**src/rtl/icache_mshr_downstream_arb.sv**
```systemverilog
// Round-robin arbiter that issues icache MSHR refill requests on the downstream txreq channel,
// tracks per-entry outstanding fills and routes returning rxdat beats back as fill-done pulses.
module icache_mshr_downstream_arb #(
  parameter int unsigned ENTRY_NUM       = 8,
  parameter int unsigned ADDR_WIDTH      = 32,
  parameter int unsigned TXNID_WIDTH     = 5,
  parameter int unsigned OPCODE_WIDTH    = 5,
  parameter int unsigned MAX_OUTSTANDING = 8
) (
  input  logic                                          clk,
  input  logic                                          rst,
  input  logic [ENTRY_NUM-1:0]                          entry_req_vld,
  input  logic [ENTRY_NUM*ADDR_WIDTH-1:0]               entry_req_addr,
  output logic [ENTRY_NUM-1:0]                          entry_req_gnt,
  output logic                                          downstream_txreq_vld,
  input  logic                                          downstream_txreq_rdy,
  output logic [OPCODE_WIDTH+TXNID_WIDTH+ADDR_WIDTH-1:0] downstream_txreq_pld,
  input  logic                                          downstream_rxdat_vld,
  input  logic [TXNID_WIDTH-1:0]                        downstream_rxdat_txnid,
  output logic [ENTRY_NUM-1:0]                          entry_fill_done,
  output logic [$clog2(ENTRY_NUM+1)-1:0]                outstanding_cnt,
  output logic                                          err_rxdat
);

  localparam int unsigned IDX_W = (ENTRY_NUM > 1) ? $clog2(ENTRY_NUM) : 1;
  localparam int unsigned CNT_W = $clog2(ENTRY_NUM + 1);
  localparam int unsigned PLD_W = OPCODE_WIDTH + TXNID_WIDTH + ADDR_WIDTH;
  localparam logic [OPCODE_WIDTH-1:0] DOWNSTREAM_OPCODE = OPCODE_WIDTH'(1);

  logic [ENTRY_NUM-1:0] inflight_q, inflight_d;
  logic [IDX_W-1:0]     rr_ptr_q;
  logic                 txreq_vld_q;
  logic [PLD_W-1:0]     txreq_pld_q;
  logic [ENTRY_NUM-1:0] fill_done_q;
  logic                 err_q;
  logic [CNT_W-1:0]     cnt_q, cnt_d;

  logic [ENTRY_NUM-1:0]   eligible;
  logic                   out_free;
  logic                   cap_ok;
  logic                   win_found;
  logic [IDX_W-1:0]       win_idx;
  logic [IDX_W-1:0]       scan_idx;
  logic                   grant;
  logic [ENTRY_NUM-1:0]   grant_mask;
  logic [TXNID_WIDTH-1:0] win_txnid;
  logic [ADDR_WIDTH-1:0]  win_addr;

  logic                 rx_in_range;
  logic [IDX_W-1:0]     rx_idx;
  logic                 rx_hit;
  logic                 rx_err;
  logic [ENTRY_NUM-1:0] fill_mask;

  // Eligibility uses registered inflight, so a same-cycle fill re-enables the entry next cycle.
  assign eligible = entry_req_vld & ~inflight_q;
  assign out_free = ~txreq_vld_q | downstream_txreq_rdy;
  assign cap_ok   = int'(cnt_q) < int'(MAX_OUTSTANDING);

  always_comb begin
    win_found = 1'b0;
    win_idx   = '0;
    scan_idx  = '0;
    for (int k = 0; k < int'(ENTRY_NUM); k++) begin
      scan_idx = rr_ptr_q + IDX_W'(k);
      if (!win_found && eligible[scan_idx]) begin
        win_found = 1'b1;
        win_idx   = scan_idx;
      end
    end
  end

  assign grant         = win_found & out_free & cap_ok & ~rst;
  assign grant_mask    = grant ? (ENTRY_NUM'(1) << win_idx) : '0;
  assign entry_req_gnt = grant_mask;
  assign win_addr      = entry_req_addr[win_idx*ADDR_WIDTH +: ADDR_WIDTH];

  always_comb begin
    win_txnid            = '0;
    win_txnid[IDX_W-1:0] = win_idx;
  end

  assign rx_in_range = int'(downstream_rxdat_txnid) < int'(ENTRY_NUM);
  assign rx_idx      = downstream_rxdat_txnid[IDX_W-1:0];
  assign rx_hit      = downstream_rxdat_vld & rx_in_range & inflight_q[rx_idx];
  assign rx_err      = downstream_rxdat_vld & ~rx_hit;
  assign fill_mask   = rx_hit ? (ENTRY_NUM'(1) << rx_idx) : '0;

  // Grant and fill never hit the same entry: grant needs ~inflight, fill needs inflight.
  assign inflight_d = (inflight_q & ~fill_mask) | grant_mask;

  always_comb begin
    cnt_d = '0;
    for (int i = 0; i < int'(ENTRY_NUM); i++) begin
      cnt_d = cnt_d + CNT_W'(inflight_d[i]);
    end
  end

  always_ff @(posedge clk or posedge rst) begin
    if (rst) begin
      inflight_q  <= '0;
      rr_ptr_q    <= '0;
      txreq_vld_q <= 1'b0;
      txreq_pld_q <= '0;
      fill_done_q <= '0;
      err_q       <= 1'b0;
      cnt_q       <= '0;
    end else begin
      inflight_q  <= inflight_d;
      cnt_q       <= cnt_d;
      fill_done_q <= fill_mask;
      err_q       <= rx_err;
      if (grant) begin
        rr_ptr_q    <= win_idx + IDX_W'(1);
        txreq_vld_q <= 1'b1;
        txreq_pld_q <= {DOWNSTREAM_OPCODE, win_txnid, win_addr};
      end else if (txreq_vld_q && downstream_txreq_rdy) begin
        txreq_vld_q <= 1'b0;
      end
    end
  end

  assign downstream_txreq_vld = txreq_vld_q;
  assign downstream_txreq_pld = txreq_pld_q;
  assign entry_fill_done      = fill_done_q;
  assign err_rxdat            = err_q;
  assign outstanding_cnt      = cnt_q;

endmodule
```
**config.mk**
```make
export PLATFORM = ihp-sg13g2
export DESIGN_NAME = icache_mshr_downstream_arb
export DESIGN_NICKNAME = d
export VERILOG_FILES = /design/src/rtl/icache_mshr_downstream_arb.sv
export SDC_FILE = /design/constraint.sdc
export NUM_CORES = 1
export LEC_CHECK = 0
export BUFFER_PORTS_ARGS = -buffer_cell sg13g2_buf_2
export CORE_ASPECT_RATIO = 0.75
export CORE_UTILIZATION = 50
export CTS_CLUSTER_SIZE = 8
export DETAILED_ROUTE_END_ITERATION = 16
export GPL_ROUTABILITY_DRIVEN = 0
export HOLD_SLACK_MARGIN = 0.05
export PLACE_DENSITY = 0.95
export SKIP_LAST_GASP = 1
export SLEW_MARGIN = 40
export SYNTH_ARGS = -nofsm -noshare
export SYNTH_HDL_FRONTEND = slang
export SYNTH_SLANG_ARGS = --single-unit
export TNS_END_PERCENT = 30
```
**constraint.sdc**
```tcl
create_clock -name clk -period 6.4 [get_ports clk]
set_clock_uncertainty 0.15 [all_clocks]
set_input_delay 1.92 -clock clk [delete_from_list [all_inputs] [get_ports clk]]
set_output_delay 1.92 -clock clk [all_outputs]
set_load 0.02 [all_outputs]
```
**ihp-sg13g2_excerpts/config.mk**
```make
# Some lines of ihp-sg13g2/config.mk
# The design's config.mk overrides what is set with ?=.
export DONT_USE_CELLS += \
sg13g2_lgcp_1 \
sg13g2_sighold \
sg13g2_slgcp_1 \
sg13g2_dfrbp_2
export IO_PLACER_V ?= Metal2
export IO_PLACER_H ?= Metal3
export MIN_ROUTING_LAYER    ?= Metal2
export MAX_ROUTING_LAYER    ?= Metal5
```
**ihp-sg13g2_excerpts/tech.lef**
```lef
# Some lines of ihp-sg13g2/lef/sg13g2_tech.lef
LAYER Metal2
  TYPE ROUTING ;
  DIRECTION VERTICAL ;
  PITCH 0.48 ;
  WIDTH 0.20 ;
END Metal2
LAYER Metal3
  TYPE ROUTING ;
  DIRECTION HORIZONTAL ;
  PITCH 0.42 ;
  WIDTH 0.20 ;
END Metal3
LAYER Metal4
  TYPE ROUTING ;
  DIRECTION VERTICAL ;
  PITCH 0.48 ;
  WIDTH 0.20 ;
END Metal4
LAYER Metal5
  TYPE ROUTING ;
  DIRECTION HORIZONTAL ;
  PITCH 0.42 ;
  WIDTH 0.20 ;
END Metal5
# Some lines of ihp-sg13g2/lef/sg13g2_stdcell.lef
SITE CoreSite
  CLASS CORE ;
  SIZE 0.48 BY 3.78 ;
END CoreSite
```
**ihp-sg13g2_excerpts/setRC.tcl**
```tcl
# Some lines of ihp-sg13g2/setRC.tcl
# kohm/um and pF/um, for estimates until the routed wires are extracted.
set_layer_rc -layer Metal2 -resistance 2.53519E-03 -capacitance 1.69121E-04
set_layer_rc -layer Metal3 -resistance 1.54329E-03 -capacitance 1.82832E-04
set_layer_rc -layer Metal4 -resistance 6.31424E-04 -capacitance 1.66454E-04
set_layer_rc -layer Metal5 -resistance 6.84051E-04 -capacitance 8.57431E-05
set_wire_rc -signal -resistance 2.07259E-03 -capacitance 1.73072E-04
set_wire_rc -clock -resistance 2.48603E-03 -capacitance 1.44812E-04
```
**ihp-sg13g2_excerpts/cells.lib**
```liberty
/* Parts of the Liberty data used for synthesis and timing (excerpt, values as in the source). It
   holds, for a selection of cell families, the type with the most instances after synthesis of run
   1. It also covers part of the worst setup path after layout of run 1. Delay tables are given for
   some arcs of that path, cut to the rows and columns near its slews and loads. Everything else is
   left out. */
/* ihp-sg13g2/lib/sg13g2_stdcell_typ_1p20V_25C.lib */
library (sg13g2_stdcell_typ_1p20V_25C) {
  delay_model : table_lookup;
  capacitive_load_unit (1,pf);
  leakage_power_unit : "1pW";
  time_unit : "1ns";
  voltage_unit : "1V";
  input_threshold_pct_fall : 50;
  input_threshold_pct_rise : 50;
  nom_temperature : 25;
  nom_voltage : 1.2;
  output_threshold_pct_fall : 50;
  output_threshold_pct_rise : 50;
  slew_lower_threshold_pct_fall : 20;
  slew_lower_threshold_pct_rise : 20;
  slew_upper_threshold_pct_fall : 80;
  slew_upper_threshold_pct_rise : 80;
  operating_conditions (sg13g2_stdcell_typ_1p20V_25C) {
    process : 1;
    temperature : 25;
    voltage : 1.2;
  }
  lu_table_template (TIMING_DELAY_7x7ds1) {
    variable_1 : input_net_transition;
    variable_2 : total_output_net_capacitance;
  }
  cell (sg13g2_buf_1) {
    area : 7.2576;
    cell_leakage_power : 110.317;
    pin (X) {
      direction : "output";
      function : "A";
      max_capacitance : 0.3;
      timing () {
        related_pin : "A";
        timing_sense : positive_unate;
        timing_type : combinational;
        cell_rise (TIMING_DELAY_7x7ds1) {
          index_1 ("0.0186, 0.0966, 0.174, 0.3294");
          index_2 ("0.001, 0.0234, 0.039, 0.0648");
          values ( \
            "0.0497009, 0.115315, 0.158891, 0.230819", \
            "0.0829743, 0.149228, 0.192875, 0.26469", \
            "0.103788, 0.170779, 0.214343, 0.286279", \
            "0.132908, 0.202704, 0.246186, 0.317797" \
          );
        }
      }
    }
    pin (A) {
      direction : "input";
      capacitance : 0.00226339;
      rise_capacitance : 0.00229273;
      fall_capacitance : 0.00223405;
    }
  }
  cell (sg13g2_dfrbpq_1) {
    area : 48.9888;
    cell_leakage_power : 510.516;
    pin (Q) {
      direction : "output";
      function : "IQ";
      max_capacitance : 0.3;
    }
    pin (CLK) {
      direction : "input";
      capacitance : 0.00276968;
      rise_capacitance : 0.00296935;
      fall_capacitance : 0.00253673;
    }
    pin (D) {
      direction : "input";
      capacitance : 0.00141962;
      rise_capacitance : 0.00140953;
      fall_capacitance : 0.00142972;
    }
    pin (RESET_B) {
      direction : "input";
      capacitance : 0.00508666;
      rise_capacitance : 0.00509659;
      fall_capacitance : 0.00507838;
    }
    ff (IQ,IQN) {
      clear : "RESET_B'";
      clocked_on : "CLK";
      next_state : "D";
    }
  }
  cell (sg13g2_mux4_1) {
    area : 38.1024;
    cell_leakage_power : 464.975;
    pin (X) {
      direction : "output";
      function : "(A0*(!S0*!S1))+(A1*(S0*!S1))+(A2*(!S0*S1))+(A3*(S0*S1))";
      max_capacitance : 0.3;
      timing () {
        related_pin : "A0";
        timing_sense : positive_unate;
        timing_type : combinational;
        cell_rise (TIMING_DELAY_7x7ds1) {
          index_1 ("0.174, 0.3294");
          index_2 ("0.001, 0.0234, 0.039");
          values ( \
            "0.198003, 0.278768, 0.323773", \
            "0.241796, 0.325088, 0.370227" \
          );
        }
      }
    }
    pin (A0) {
      direction : "input";
      capacitance : 0.0027824;
      rise_capacitance : 0.00282588;
      fall_capacitance : 0.00273892;
    }
    pin (A1) {
      direction : "input";
      capacitance : 0.00275974;
      rise_capacitance : 0.00280055;
      fall_capacitance : 0.00271894;
    }
    pin (A2) {
      direction : "input";
      capacitance : 0.00278105;
      rise_capacitance : 0.0028228;
      fall_capacitance : 0.0027393;
    }
    pin (A3) {
      direction : "input";
      capacitance : 0.00284281;
      rise_capacitance : 0.00288339;
      fall_capacitance : 0.00280222;
    }
    pin (S0) {
      direction : "input";
      capacitance : 0.00824878;
      rise_capacitance : 0.00983066;
      fall_capacitance : 0.0066669;
    }
    pin (S1) {
      direction : "input";
      capacitance : 0.00501805;
      rise_capacitance : 0.0050733;
      fall_capacitance : 0.0049628;
    }
  }
  cell (sg13g2_nor2_1) {
    area : 7.2576;
    cell_leakage_power : 82.9235;
    pin (Y) {
      direction : "output";
      function : "!(A+B)";
      max_capacitance : 0.3;
    }
    pin (A) {
      direction : "input";
      capacitance : 0.00304068;
      rise_capacitance : 0.00301218;
      fall_capacitance : 0.00306918;
    }
    pin (B) {
      direction : "input";
      capacitance : 0.00291906;
      rise_capacitance : 0.00299277;
      fall_capacitance : 0.00284534;
    }
  }
  cell (sg13g2_nor4_1) {
    area : 10.8864;
    pin (Y) {
      direction : "output";
      function : "!(A+B+C+D)";
      max_capacitance : 0.3;
      timing () {
        related_pin : "C";
        timing_sense : negative_unate;
        timing_type : combinational;
        cell_rise (TIMING_DELAY_7x7ds1) {
          index_1 ("0.0186, 0.0966");
          index_2 ("0.001, 0.0234");
          values ( \
            "0.0976314, 0.364548", \
            "0.121566, 0.390387" \
          );
        }
      }
    }
    pin (A) {
      direction : "input";
      capacitance : 0.00298675;
      rise_capacitance : 0.0029524;
      fall_capacitance : 0.00302109;
    }
    pin (B) {
      direction : "input";
      capacitance : 0.003003;
      rise_capacitance : 0.00299387;
      fall_capacitance : 0.00301212;
    }
    pin (C) {
      direction : "input";
      capacitance : 0.00297233;
      rise_capacitance : 0.00298617;
      fall_capacitance : 0.00295848;
    }
    pin (D) {
      direction : "input";
      capacitance : 0.00283259;
      rise_capacitance : 0.00292446;
      fall_capacitance : 0.00274073;
    }
  }
  cell (sg13g2_o21ai_1) {
    area : 9.072;
    cell_leakage_power : 126.64;
    pin (Y) {
      direction : "output";
      function : "!((A1+A2)*B1)";
      max_capacitance : 0.3;
      timing () {
        related_pin : "A2";
        timing_sense : negative_unate;
        timing_type : combinational;
        cell_rise (TIMING_DELAY_7x7ds1) {
          index_1 ("0.0186, 0.0966");
          index_2 ("0.001, 0.0234");
          values ( \
            "0.0584838, 0.216364", \
            "0.0878974, 0.251992" \
          );
        }
      }
    }
    pin (A1) {
      direction : "input";
      capacitance : 0.00337155;
      rise_capacitance : 0.00346418;
      fall_capacitance : 0.00327892;
    }
    pin (A2) {
      direction : "input";
      capacitance : 0.0033406;
      rise_capacitance : 0.00352754;
      fall_capacitance : 0.00315366;
    }
    pin (B1) {
      direction : "input";
      capacitance : 0.00320963;
      rise_capacitance : 0.00329962;
      fall_capacitance : 0.00311964;
    }
  }
}
```
# After elaboration in Yosys (flattened, before gate mapping)
# Cells that the tools add are included.
# W data, S select, Z words.
# word_totals
regBits,61
inputBits,273
output_inout_bits,64
# classes
add_sub_neg,15
n_lt_le_gt_ge,11
shifts,3
muxes,38
bitwise_logic,15
reduce_logical,16
# ops
operator,n
$shiftx A256 B9 Y32,1
$lt A3 B4 Y1 const B,9
$bmux W1 S3,9
$mux W3,8
$mux W1,19
$add A4 B1 Y4,4
$and A8 B8 Y8,2
$mux W8,2
$not A8 Y8,2
$shl A1 B3 Y8 const A,2
$add A3 B3 Y3 const B,4
$logic_and A1 B1 Y1,8
$or A8 B8 Y8,1
$logic_not A1 Y1,7
$add A3 B1 Y3 const B,2
$add A3 B2 Y3 const B,2
$and A1 B1 Y1,6
$lt A5 B4 Y1 const B,1
$add A3 B1 Y4,1
$lt A4 B4 Y1 const B,1
$add A2 B1 Y3,1
$not A1 Y1,3
$add A1 B1 Y2,1
$reduce_bool A2 Y1,1
$or A1 B1 Y1,1

# Depth between registers and ports, before layout
# Gate-level depths: netlist of run 1.
# depth
ltp_word,38
ltp_mapped,19
depth_no_buf,14

# Worst setup path before layout of run 1
# No wires, ideal clock.
# synth_timing
kind,in2out
startpoint,input entry_req_vld[6]
endpoint,output entry_req_gnt[1]
t_arrival_ps,3516
required_time_ps,4330
setup_slack_ps,814
cell_stages,13
cell_sequence,nand2b_1 > mux2_1 > buf_4 > mux4_1 > buf_4 > and2_1 > a221oi_1 > a21o_1 > a21o_1 > buf_8 > buf_2 > buf_1 > nor2_1
# synth_between
elab_chain_len,29
# synth_lines
element,line,rtl
"start, declared",12,"input logic [ENTRY_NUM-1:0] entry_req_vld,"
$and A8 B8 Y8 *,56,assign eligible = entry_req_vld & ~inflight_q;
$bmux W1 S3,66,if (!win_found && eligible[scan_idx]) begin
$mux W1 (implied by the code),66,
$mux W1,66,
$logic_not A1 Y1,66,
$logic_and A1 B1 Y1,66,
$mux W1,66,
$logic_not A1 Y1,66,
(+11 left out),-,
$logic_not A1 Y1,66,
$logic_and A1 B1 Y1,66,
$mux W1,66,
$logic_not A1 Y1,66,
$logic_and A1 B1 Y1,66,
$mux W1,66,
$and A1 B1 Y1 (3 in series),73,assign grant = win_found & out_free & cap_ok & ~rst;
$mux W8 *,74,assign grant_mask = grant ? (ENTRY_NUM'(1) << win_idx) : '0;
"end, declared",14,"output logic [ENTRY_NUM-1:0] entry_req_gnt,"
# Mark *: on every way between the ends. The rest lies on a longest branch, timed or not. The select of a mux whose other input is x is not followed.

# Final worst setup path of run 1
# layout_timing
startpoint,input entry_req_vld[6]
endpoint,output entry_req_gnt[2]
# The elaborated chain is that of the path after synthesis.

# Use of the excerpt's cells after synthesis of run 1
# synth_cell_usage
lib_cell,n,area_um2
mux4_1,81,3086.3
dfrbpq_1,61,2988.3
buf_1,30,217.7
nor2_1,28,203.2
o21ai_1,26,235.9
nor4_1,7,76.2
other types (33),299,3829.9
total,532,10637.5

# Cell delays on the worst setup path of the routed design of run 1
# Extracted parasitics: loads include the wires, and delays are computed at the effective capacitance, not at the whole load.
# layout_launch
kind,in2out
input_arrival_ns,1.9200
# layout_path_arcs
lib_cell,pins,edges,wire_delay_in_ns,in_slew_ns,fanout,output_load_pF,cell_delay_ns,out_arrival_ns
buf_2,A->X,rise->rise,0.0000,0.0001,2,0.0079,0.0577,1.9778
nor2b_1,B_N->Y,rise->rise,0.0001,0.0267,7,0.0284,0.2354,2.2132
mux4_1,A0->X,rise->rise,0.0002,0.2478,3,0.0224,0.2969,2.5104
nor2_1,B->Y,rise->fall,0.0004,0.1116,1,0.0062,0.0641,2.5749
o21ai_1,A2->Y,fall->rise,0.0001,0.0480,2,0.0129,0.1549,2.7299
nor4_1,C->Y,rise->fall,0.0001,0.1586,2,0.0159,0.1284,2.8584
nor4_1,C->Y,fall->rise,0.0004,0.0882,3,0.0136,0.2706,3.1294
buf_1,A->X,rise->rise,0.0001,0.2784,4,0.0190,0.1786,3.3081
buf_1,A->X,rise->rise,0.0000,0.0886,8,0.0401,0.1922,3.5003
nand2_2,A->Y,rise->fall,0.0005,0.1685,6,0.0295,0.1487,3.6495
nor2_1,A->Y,fall->rise,0.0004,0.1224,1,0.0071,0.1091,3.7590
buf_2,A->X,rise->rise,0.0001,0.0946,1,0.0246,0.1289,3.8880
# layout_capture
t_arrival_ns,3.8886
required_time_ns,4.3300
setup_slack_ns,0.4414

==> flow_summary.toml, run 1 <==
[outcome]
outcome = "finished, violations left"
violations = "fanout limit"

[logic_synthesis]
synth_area_leaders = "mux4_1 (29%), dfrbpq_1 (28%), mux2_1 (13%), o21ai_1 (2.2%), buf_1 (2.0%)"
ys_warn_count = 1
synth_area_mm2 = 0.0106
ys_types = 39
yosysSeqAreaShare_pct = 28.1
syn_avg_cell_area_um2 = 20.0
synthDominantCellAreaShare_pct = 29.0
syn_inst = 532
synth_top_cell_by_area = "mux4_1"
ys_seq_elements = 61
synth_ff_type = "dfrbpq_1"

[clock_network]
cts_max_path_buffers = 2
postCtsSetupBuffers = 0
hold_buffers = 0
cts_root_buffer = "buf_8"
clk_pin_slew_worst_paths_ns = 0.03
clk_latency_ns = 0.29
cts_buffers = 17
cts_sinks = 61
cts_resized = 0
cts_tree = "built"
htree_levels = 4

[finish]
syn_to_final_growth_pct = 33.0
drive_gt1_share_pct = 41.3
nets = 1155
n_antenna_cell = 0
final_cells = 883
fillers = 946

[sta]
min_period_ns = 5.96
finalSetupTns_ns = 0
fmax_mhz = 168
finalSetupViolations = 0
finalCritPeriodShare_pct = 93.1
rsz0062_at_grt = "false"
maxSlewHeadroom_pct = 83.2
hold_violations = 0
tightest_slew_ns = 0.422
worst_slack_ns = 0.441
slew_violations = 0
drv_fanout = 1

[global_routing]
grt_overflow = 0
grt_max_degree = 17
antenna_found_initial = 0
grt_pass1_wl_um = 50300
grt_use_total_pct = 13.9
grt_pass1_vias = 6160

[detailed_routing]
viasPerCell = 6.95
drt_iter0_drc = 515
wl_per_cell_um = 40.5
vias = 6140
drc_errors = 0
first_pass_iters = 4
totalWireLength_um = 35800
ant_nets = 0

[setup_path]
cp_data_required_time_ns = 4.33
path_class = "in -> out"
crit_path_end_kind = "output pin"
path_max_fanout = 8
cp_data_arrival_time_ns = 3.89
critPathLaunchType = "input port"

[placed_design]
portBuffers = 330
dp_hpwl_um = 31000
place_ws_ns = 0.551
dp_cells = 863

[die]
core_area_mm2 = 0.0210
io_pins = 337
die_w_um = 203
taps = 0
rows = 33
dieArea_mm2 = 0.0328
start_util_pct = 50.8
die_h_um = 161

[run]
maxCapViolations = 0

[hold_path]
hold_class = "reg -> reg"
[cells in the mapped netlist, types with 3 or more instances]
master,count
a21o_1,11
a21oi_1,13
a221oi_1,11
a22oi_1,8
and2_1,11
and3_1,5
and4_1,4
buf_1,30
buf_2,11
buf_4,7
buf_8,9
dfrbpq_1,61
inv_1,16
mux2_1,74
mux2_2,4
mux4_1,81
nand2_1,22
nand2_2,3
nand2b_1,19
nand3_1,12
nand4_1,5
nor2_1,28
nor2b_1,15
nor2b_2,4
nor3_1,7
nor4_1,7
o21ai_1,26
or2_1,3
or4_1,3
xnor2_1,11
[worst max-delay path, stage by stage]
cell	delay, ns
buf_2	0.06
nor2b_1	0.24
mux4_1	0.30
nor2_1	0.06
o21ai_1	0.15
nor4_1	0.13
nor4_1	0.27
buf_1	0.18
buf_1	0.19
nand2_2	0.15
nor2_1	0.11
buf_2	0.13
[cell usage in the layout, fill, tap and decap left out, types with 5 or more instances in the layout]
cell      synthesis  layout
nor4_1            7       7
nand3_1          12      12
and3_1            5       5
buf_16            1      16
nor3_1            7       7
mux2_1           74      74
nand2b_1         19      19
inv_1            16      19
buf_1            30      54
buf_2            11     330
tielo             1       6
and2_1           11      11
a21o_1           11      11
dfrbpq_1         61      61
nand2_1          22      22
nor2_1           28      28
mux4_1           81      81
o21ai_1          26      26
a221oi_1         11      11
a21oi_1          13      13
nand4_1           5       5
a22oi_1           8       8
nor2b_1          15      15
xnor2_1          11      11
[through the flow]
| step | utilization [%] | cell area (um^2) | hold slack [ns] |
|---|---|---|---|
| finish | 67.5 | 14100 | 0.144 |
| global route | 67.5 | 14100 | 0.162 |
| CTS | 67.5 | 14100 | 0.149 |
| detailed placement | 63.9 | 13400 | 0.139 |
| global placement | 63.9 | 13400 | 0.131 |
| floorplan | - | 10700 | 0.142 |
[metal layers]
layer / up-vias / GRT usage (%) / routed length (um) / share of wire, %
Metal1: 2859 / - / - / -
Metal5: - / 0 / 18 / 0.050
Metal4: 4 / 0.537 / 2200 / 6.2
Metal2: 2950 / 36.4 / 18800 / 53
Metal3: 327 / 20.7 / 14700 / 41
[final timing paths]
check / start / endpoint / slack [ns] / cells past startpoint
max in group asynchronous: rst / downstream_txreq_pld[33] / 3.59 / 5
max: entry_req_vld[6] / entry_req_gnt[2] / 0.44 / 12
min reg2reg: downstream_txreq_pld[37] / downstream_txreq_pld[37] / 0.14 / 1
min in group asynchronous: rst / downstream_txreq_pld[34] / 1.72 / 2
max reg2reg: rr_ptr_q[1] / downstream_txreq_pld[4] / 2.06 / 17
min: downstream_txreq_pld[37] / downstream_txreq_pld[37] / 0.14 / 1
[registers in the layout, summed over array words and instances (netlist names)]
name                  cells
downstream_txreq_pld     36
downstream_txreq_vld      1
entry_fill_done           8
err_rxdat                 1
inflight_q                8
outstanding_cnt           4
rr_ptr_q                  3
[logic make-up (layout without fill, tap and decap cells)]
| family | Yosys count | after routing | synth area share [%] |
|---|---|---|---|
| DFF | 61 | 61 | 28.1 |
| other | 1 | 6 | 0.0682 |
| muxes | 159 | 159 | 42.4 |
| buffers and inverters | 77 | 423 | 7.52 |
| and+or+nand+nor | 154 | 154 | 13.5 |
| xor gates and xnor gates | 11 | 11 | 1.50 |
| AOI/OAI and AO/OA | 69 | 69 | 6.96 |
[layout make-up]
cell class | instances | area, um^2 | share of cell area [%]
timing repair buffer | 384 | 3390 | 23.9
clock inverter | 3 | 16.3 | 0.115
multi-input combinational | 393 | 6840 | 48.4
inverter | 19 | 123 | 0.872
sequential | 61 | 2990 | 21.1
clock buffer | 17 | 749 | 5.30
tie | 6 | 43.5 | 0.308
Power of run 1 is not shown: default switching activity piles up to over one toggle a cycle in this logic, so the estimate is an artifact.
==> run 2: changes to the inputs <==
CAP_MARGIN = 10   (was not set)
CORE_UTILIZATION = 35   (was 50)
PLACE_DENSITY = 0.73   (was 0.95)
==> run 2 against run 1 <==
Net effect: the flow still finishes with violations (fanout limit); cell area up 0.12%; clock-buffer cell count unchanged; critical path depth down 1; die area up 34%; non-clock buffer count up 2; sequential share of layout area about the same; worst setup slack better by 0.077 ns; worst hold slack better by 0.0088 ns; cell count up 0.23%; utilization down 20 points.
==> flow_summary.toml, run 2 (same netlist as run 1, synthesis figures left out) <==
[outcome]
outcome = "finished, violations left"
violations = "fanout limit"

[global_routing]
grtUsagemetal2_pct = 21.7
grt_use_total_pct = 9.43
grt_pass1_vias = 6166
grt_max_degree = 17
grt_pass1_wl_um = 46900
grt_overflow = 0
metal3_usage_pct = 16.4
grt_busiest_layer = "Metal2"
metal4_usage_pct = 0.110
antenna_found_initial = 0

[die]
dieArea_mm2 = 0.0439
io_pins = 337
taps = 0
rows = 39
start_util_pct = 36.0
die_w_um = 236
die_h_um = 186
core_area_mm2 = 0.0296

[clock_network]
hold_buffers = 0
cts_tree = "built"
cts_resized = 0
clk_latency_ns = 0.29
htree_levels = 4
cts_buffers = 17
cts_sinks = 61
clk_pin_slew_worst_paths_ns = 0.03
postCtsSetupBuffers = 0
cts_root_buffer = "buf_8"
cts_max_path_buffers = 2

[setup_path]
crit_chain = "buf_2 -> nor2b_1 -> mux4_1 -> nor2_1 -> o21ai_1 -> nor4_1 -> nor4_1 -> buf_2 -> nand4_1 -> inv_1 -> buf_2"
cp_data_arrival_time_ns = 3.81
path_buf_inv = 4
crit_path_end_kind = "output pin"
path_max_fanout = 8
cp_common_cell = "buf_2"
path_class = "in -> out"
critPathLaunchType = "input port"
critPathTopFamily = "simple AND/OR/NAND/NOR gates"
slowest_stage = "nor4_1"
critPathMaxStageDelay_ns = 0.40
cp_data_required_time_ns = 4.33

[finish]
layout_common_cells = "buf_2 (331), mux4_1 (81), mux2_1 (74)"
fillers = 1706
syn_to_final_growth_pct = 33.2
largest_reg_flops = 36
n_antenna_cell = 0
drive_gt1_share_pct = 41.4
utilization_pct = 47.9
multiInputGateArea_mm2 = 0.00684
ff_latch_area_mm2 = 0.00299
nets = 1157
final_common_cell = "buf_2"

[detailed_routing]
drt_iter0_drc = 293
viasPerCell = 6.32
first_pass_iters = 4
totalWireLength_um = 32900
wl_per_cell_um = 37.2
vias = 5590
ant_nets = 0
drc_errors = 0

[placed_design]
place_ws_ns = 0.570
portBuffers = 330
dp_hpwl_um = 28400

[sta]
finalSetupTns_ns = 0
hold_violations = 0
finalSetupViolations = 0
drv_fanout = 1
rsz0062_at_grt = "false"
maxSlewHeadroom_pct = 79.4
fmax_mhz = 170
slew_violations = 0
min_period_ns = 5.88
worst_slack_ns = 0.519
finalCritPeriodShare_pct = 91.9
tightest_slew_ns = 0.516

[run]
maxCapViolations = 0

[hold_path]
hold_class = "reg -> reg"
## run 2: metrics by stage
stage | hold WS [ns] | instance area, um^2 | std cells
after global routing | 0.172 | 14200 | 885
after global placement | 0.142 | 13400 | 865
after detailed placement | 0.147 | 13400 | 865
final | 0.153 | 14200 | 885
after floorplan | 0.142 | 10700 | 537
after CTS | 0.154 | 14200 | 885
## run 2: final cells by class
| class | instances | share of cell area, % |
|---|---|---|
| Sequential cell | 61 | 21.1 |
| Clock inverter | 3 | 0.115 |
| Inverter | 19 | 0.871 |
| Multi-Input combinational cell | 393 | 48.3 |
| Tie cell | 6 | 0.307 |
| Clock buffer | 17 | 5.29 |
| Timing Repair Buffer | 386 | 24.0 |
## run 2: layer usage
metal   wire length [um]  up-vias  part of all wire, %
Metal1                 -     2863                    -
Metal2             17000     2618                   52
Metal3             15200      103                   46
Metal4               618        6                  1.9
Metal5               124        -                 0.38
## run 2: final timing paths
check,start,to,slack [ns],cells past startpoint
worst max-delay path,entry_req_vld[6],entry_req_gnt[4],0.52,11
worst min-delay path,rr_ptr_q[1],rr_ptr_q[1],0.15,2
worst max register to register,rr_ptr_q[1],downstream_txreq_pld[27],2.32,17
worst min register to register,rr_ptr_q[1],rr_ptr_q[1],0.15,2
max in group asynchronous,rst,downstream_txreq_pld[22],3.24,7
min in group asynchronous,rst,rr_ptr_q[1],1.82,2
## run 2: worst register-to-register path: stages, from the launching register on
cell and delay [ns]:
dfrbpq_1 0.18, buf_1 0.23, buf_1 0.22, buf_1 0.20, nand2_2 0.08, xnor2_1 0.28, mux2_1 0.24, nand3_1 0.09
a221oi_1 0.14, or4_1 0.18, and2_1 0.15, buf_1 0.26, buf_1 0.26, buf_1 0.31, buf_1 0.39, mux4_1 0.34
mux2_1 0.13, mux2_1 0.12
Power of run 2 is left out for the same reason.
==> run 3: changes to the inputs <==
BUFFER_PORTS_ARGS = -buffer_cell sg13g2_buf_4   (was -buffer_cell sg13g2_buf_2)
CORE_UTILIZATION = 53   (was 35)
PLACE_DENSITY = 0.95   (was 0.73)
==> run 3 against run 2 <==
Net effect: the run still ends with fanout limit unresolved; routed wire length increased by 12%; register-to-register slack improved by 0.05 ns; non-clock buffer count increased by 2; global-route usage increased by 5.8 points; via count increased by 10%.
==> flow_summary.toml, run 3 (same netlist as run 1, synthesis figures left out) <==
[outcome]
outcome = "finished, violations left"
violations = "fanout limit"

[clock_network]
clk_pin_slew_worst_paths_ns = 0.03
clk_latency_ns = 0.29
cts_buffers = 17
cts_max_path_buffers = 2
htree_levels = 4
cts_root_buffer = "buf_8"
postCtsSetupBuffers = 0
cts_resized = 0
hold_buffers = 0
cts_tree = "built"
cts_sinks = 61

[detailed_routing]
first_pass_iters = 5
vias = 6155
wl_metal2_um = 18900
ant_nets = 0
metal4_length_um = 1730
wl_per_cell_um = 41.4
viasPerCell = 6.94
route.metal3.wl_um = 16000
drt_iter0_drc = 534
drc_errors = 0
totalWireLength_um = 36700

[sta]
fmax_mhz = 169
finalSetupViolations = 0
hold_violations = 0
slew_violations = 0
rsz0062_at_grt = "false"
finalSetupTns_ns = 0
drv_fanout = 1
maxSlewHeadroom_pct = 83.5
tightest_slew_ns = 0.413
min_period_ns = 5.92
finalCritPeriodShare_pct = 92.5

[setup_path]
critPathLaunchType = "input port"
crit_path_end_kind = "output pin"
r2r_cells = 15
cp_data_arrival_time_ns = 3.85
slowest_stage = "nor2b_1"
path_max_fanout = 8
cp_data_required_time_ns = 4.33
cp_common_cell = "buf_4"
path_class = "in -> out"
crit_chain = "buf_4 -> nor2b_1 -> mux2_1 -> a22oi_1 -> nor4_1 -> o21ai_1 -> a21oi_1 -> buf_1 -> nand2_1 -> nor3_1 -> buf_4"
critPathMaxStageDelay_ns = 0.29

[global_routing]
grt_pass1_wl_um = 52400
grt_max_degree = 17
antenna_found_initial = 0
grt_overflow = 0
grt_pass1_vias = 6354
grt_use_total_pct = 15.2

[die]
taps = 0
start_util_pct = 53.9
core_area_mm2 = 0.0197
dieArea_mm2 = 0.0313
io_pins = 337
die_h_um = 158
die_w_um = 199
rows = 32

[placed_design]
dp_hpwl_um = 31300
portBuffers = 330

[finish]
final_common_cell = "buf_4"
drive_gt1_share_pct = 41.1
layout_common_cells = "buf_4 (330), mux4_1 (81), mux2_1 (74)"
syn_to_final_growth_pct = 50.2
n_antenna_cell = 0
nets = 1159
largest_reg_flops = 36
fillers = 669

[hold_path]
hold_class = "reg -> reg"
worst_hold_path.num_cells = 2

[run]
maxCapViolations = 0
-- run 3: cell types whose count changed in the layout (fill, tap and decap cells not counted) --
| cell | change |
|---|---|
| buf_1 | +3 |
| buf_2 | -331 |
| buf_4 | +330 |
-- run 3: per-stage QoR --
stage | area [um^2] | cells | util (%) | setup slack [ns] | hold WS [ns]
floorplan | 10700 | 537 | - | 0.814 | 0.142
global placement | 15200 | 867 | 77.0 | 0.697 | 0.149
detailed placement | 15200 | 867 | 77.0 | 0.565 | 0.143
CTS | 16000 | 887 | 80.9 | 0.539 | 0.158
global route | 16000 | 887 | 80.9 | 0.285 | 0.180
finish | 16000 | 887 | 80.9 | 0.479 | 0.161
-- run 3: worst max-delay path, delay by kind of cell --
kind / cells / cell delay, ns
buffers and inverters: 3 / 0.49
muxes: 1 / 0.20
AOI/OAI and AO/OA: 3 / 0.39
and+or+nand+nor: 4 / 0.85
-- run 3: final timing paths --
kind,end,slack [ns],startpoint
setup / recovery,entry_req_gnt[5],0.48,entry_req_vld[6]
max in group asynchronous,entry_fill_done[2],3.33,rst
min in group asynchronous,downstream_txreq_pld[22],1.81,rst
hold / removal,downstream_txreq_pld[32],0.16,downstream_txreq_pld[32]
hold reg to reg,downstream_txreq_pld[32],0.16,downstream_txreq_pld[32]
setup reg to reg,downstream_txreq_pld[0],2.37,rr_ptr_q[1]
-- run 3: cell type report --
| type | instances | area, um^2 | share of cell area, % |
|---|---|---|---|
| multi-input combinational | 393 | 6840 | 42.8 |
| timing repair buffer | 388 | 5210 | 32.6 |
| sequential | 61 | 2990 | 18.7 |
| clock buffer | 17 | 749 | 4.69 |
| inverter | 19 | 123 | 0.772 |
| tie | 6 | 43.5 | 0.273 |
| clock inverter | 3 | 16.3 | 0.102 |
-- run 3: routing by layer --
metal / global-route usage (%) / part of all wire [%] / vias up
Metal1: - / - / 2860
Metal5: 0 / 0.30 / -
Metal3: 23.8 / 44 / 324
Metal4: 0.408 / 4.7 / 10
Metal2: 38.5 / 51 / 2961
Power of run 3 is left out for the same reason.
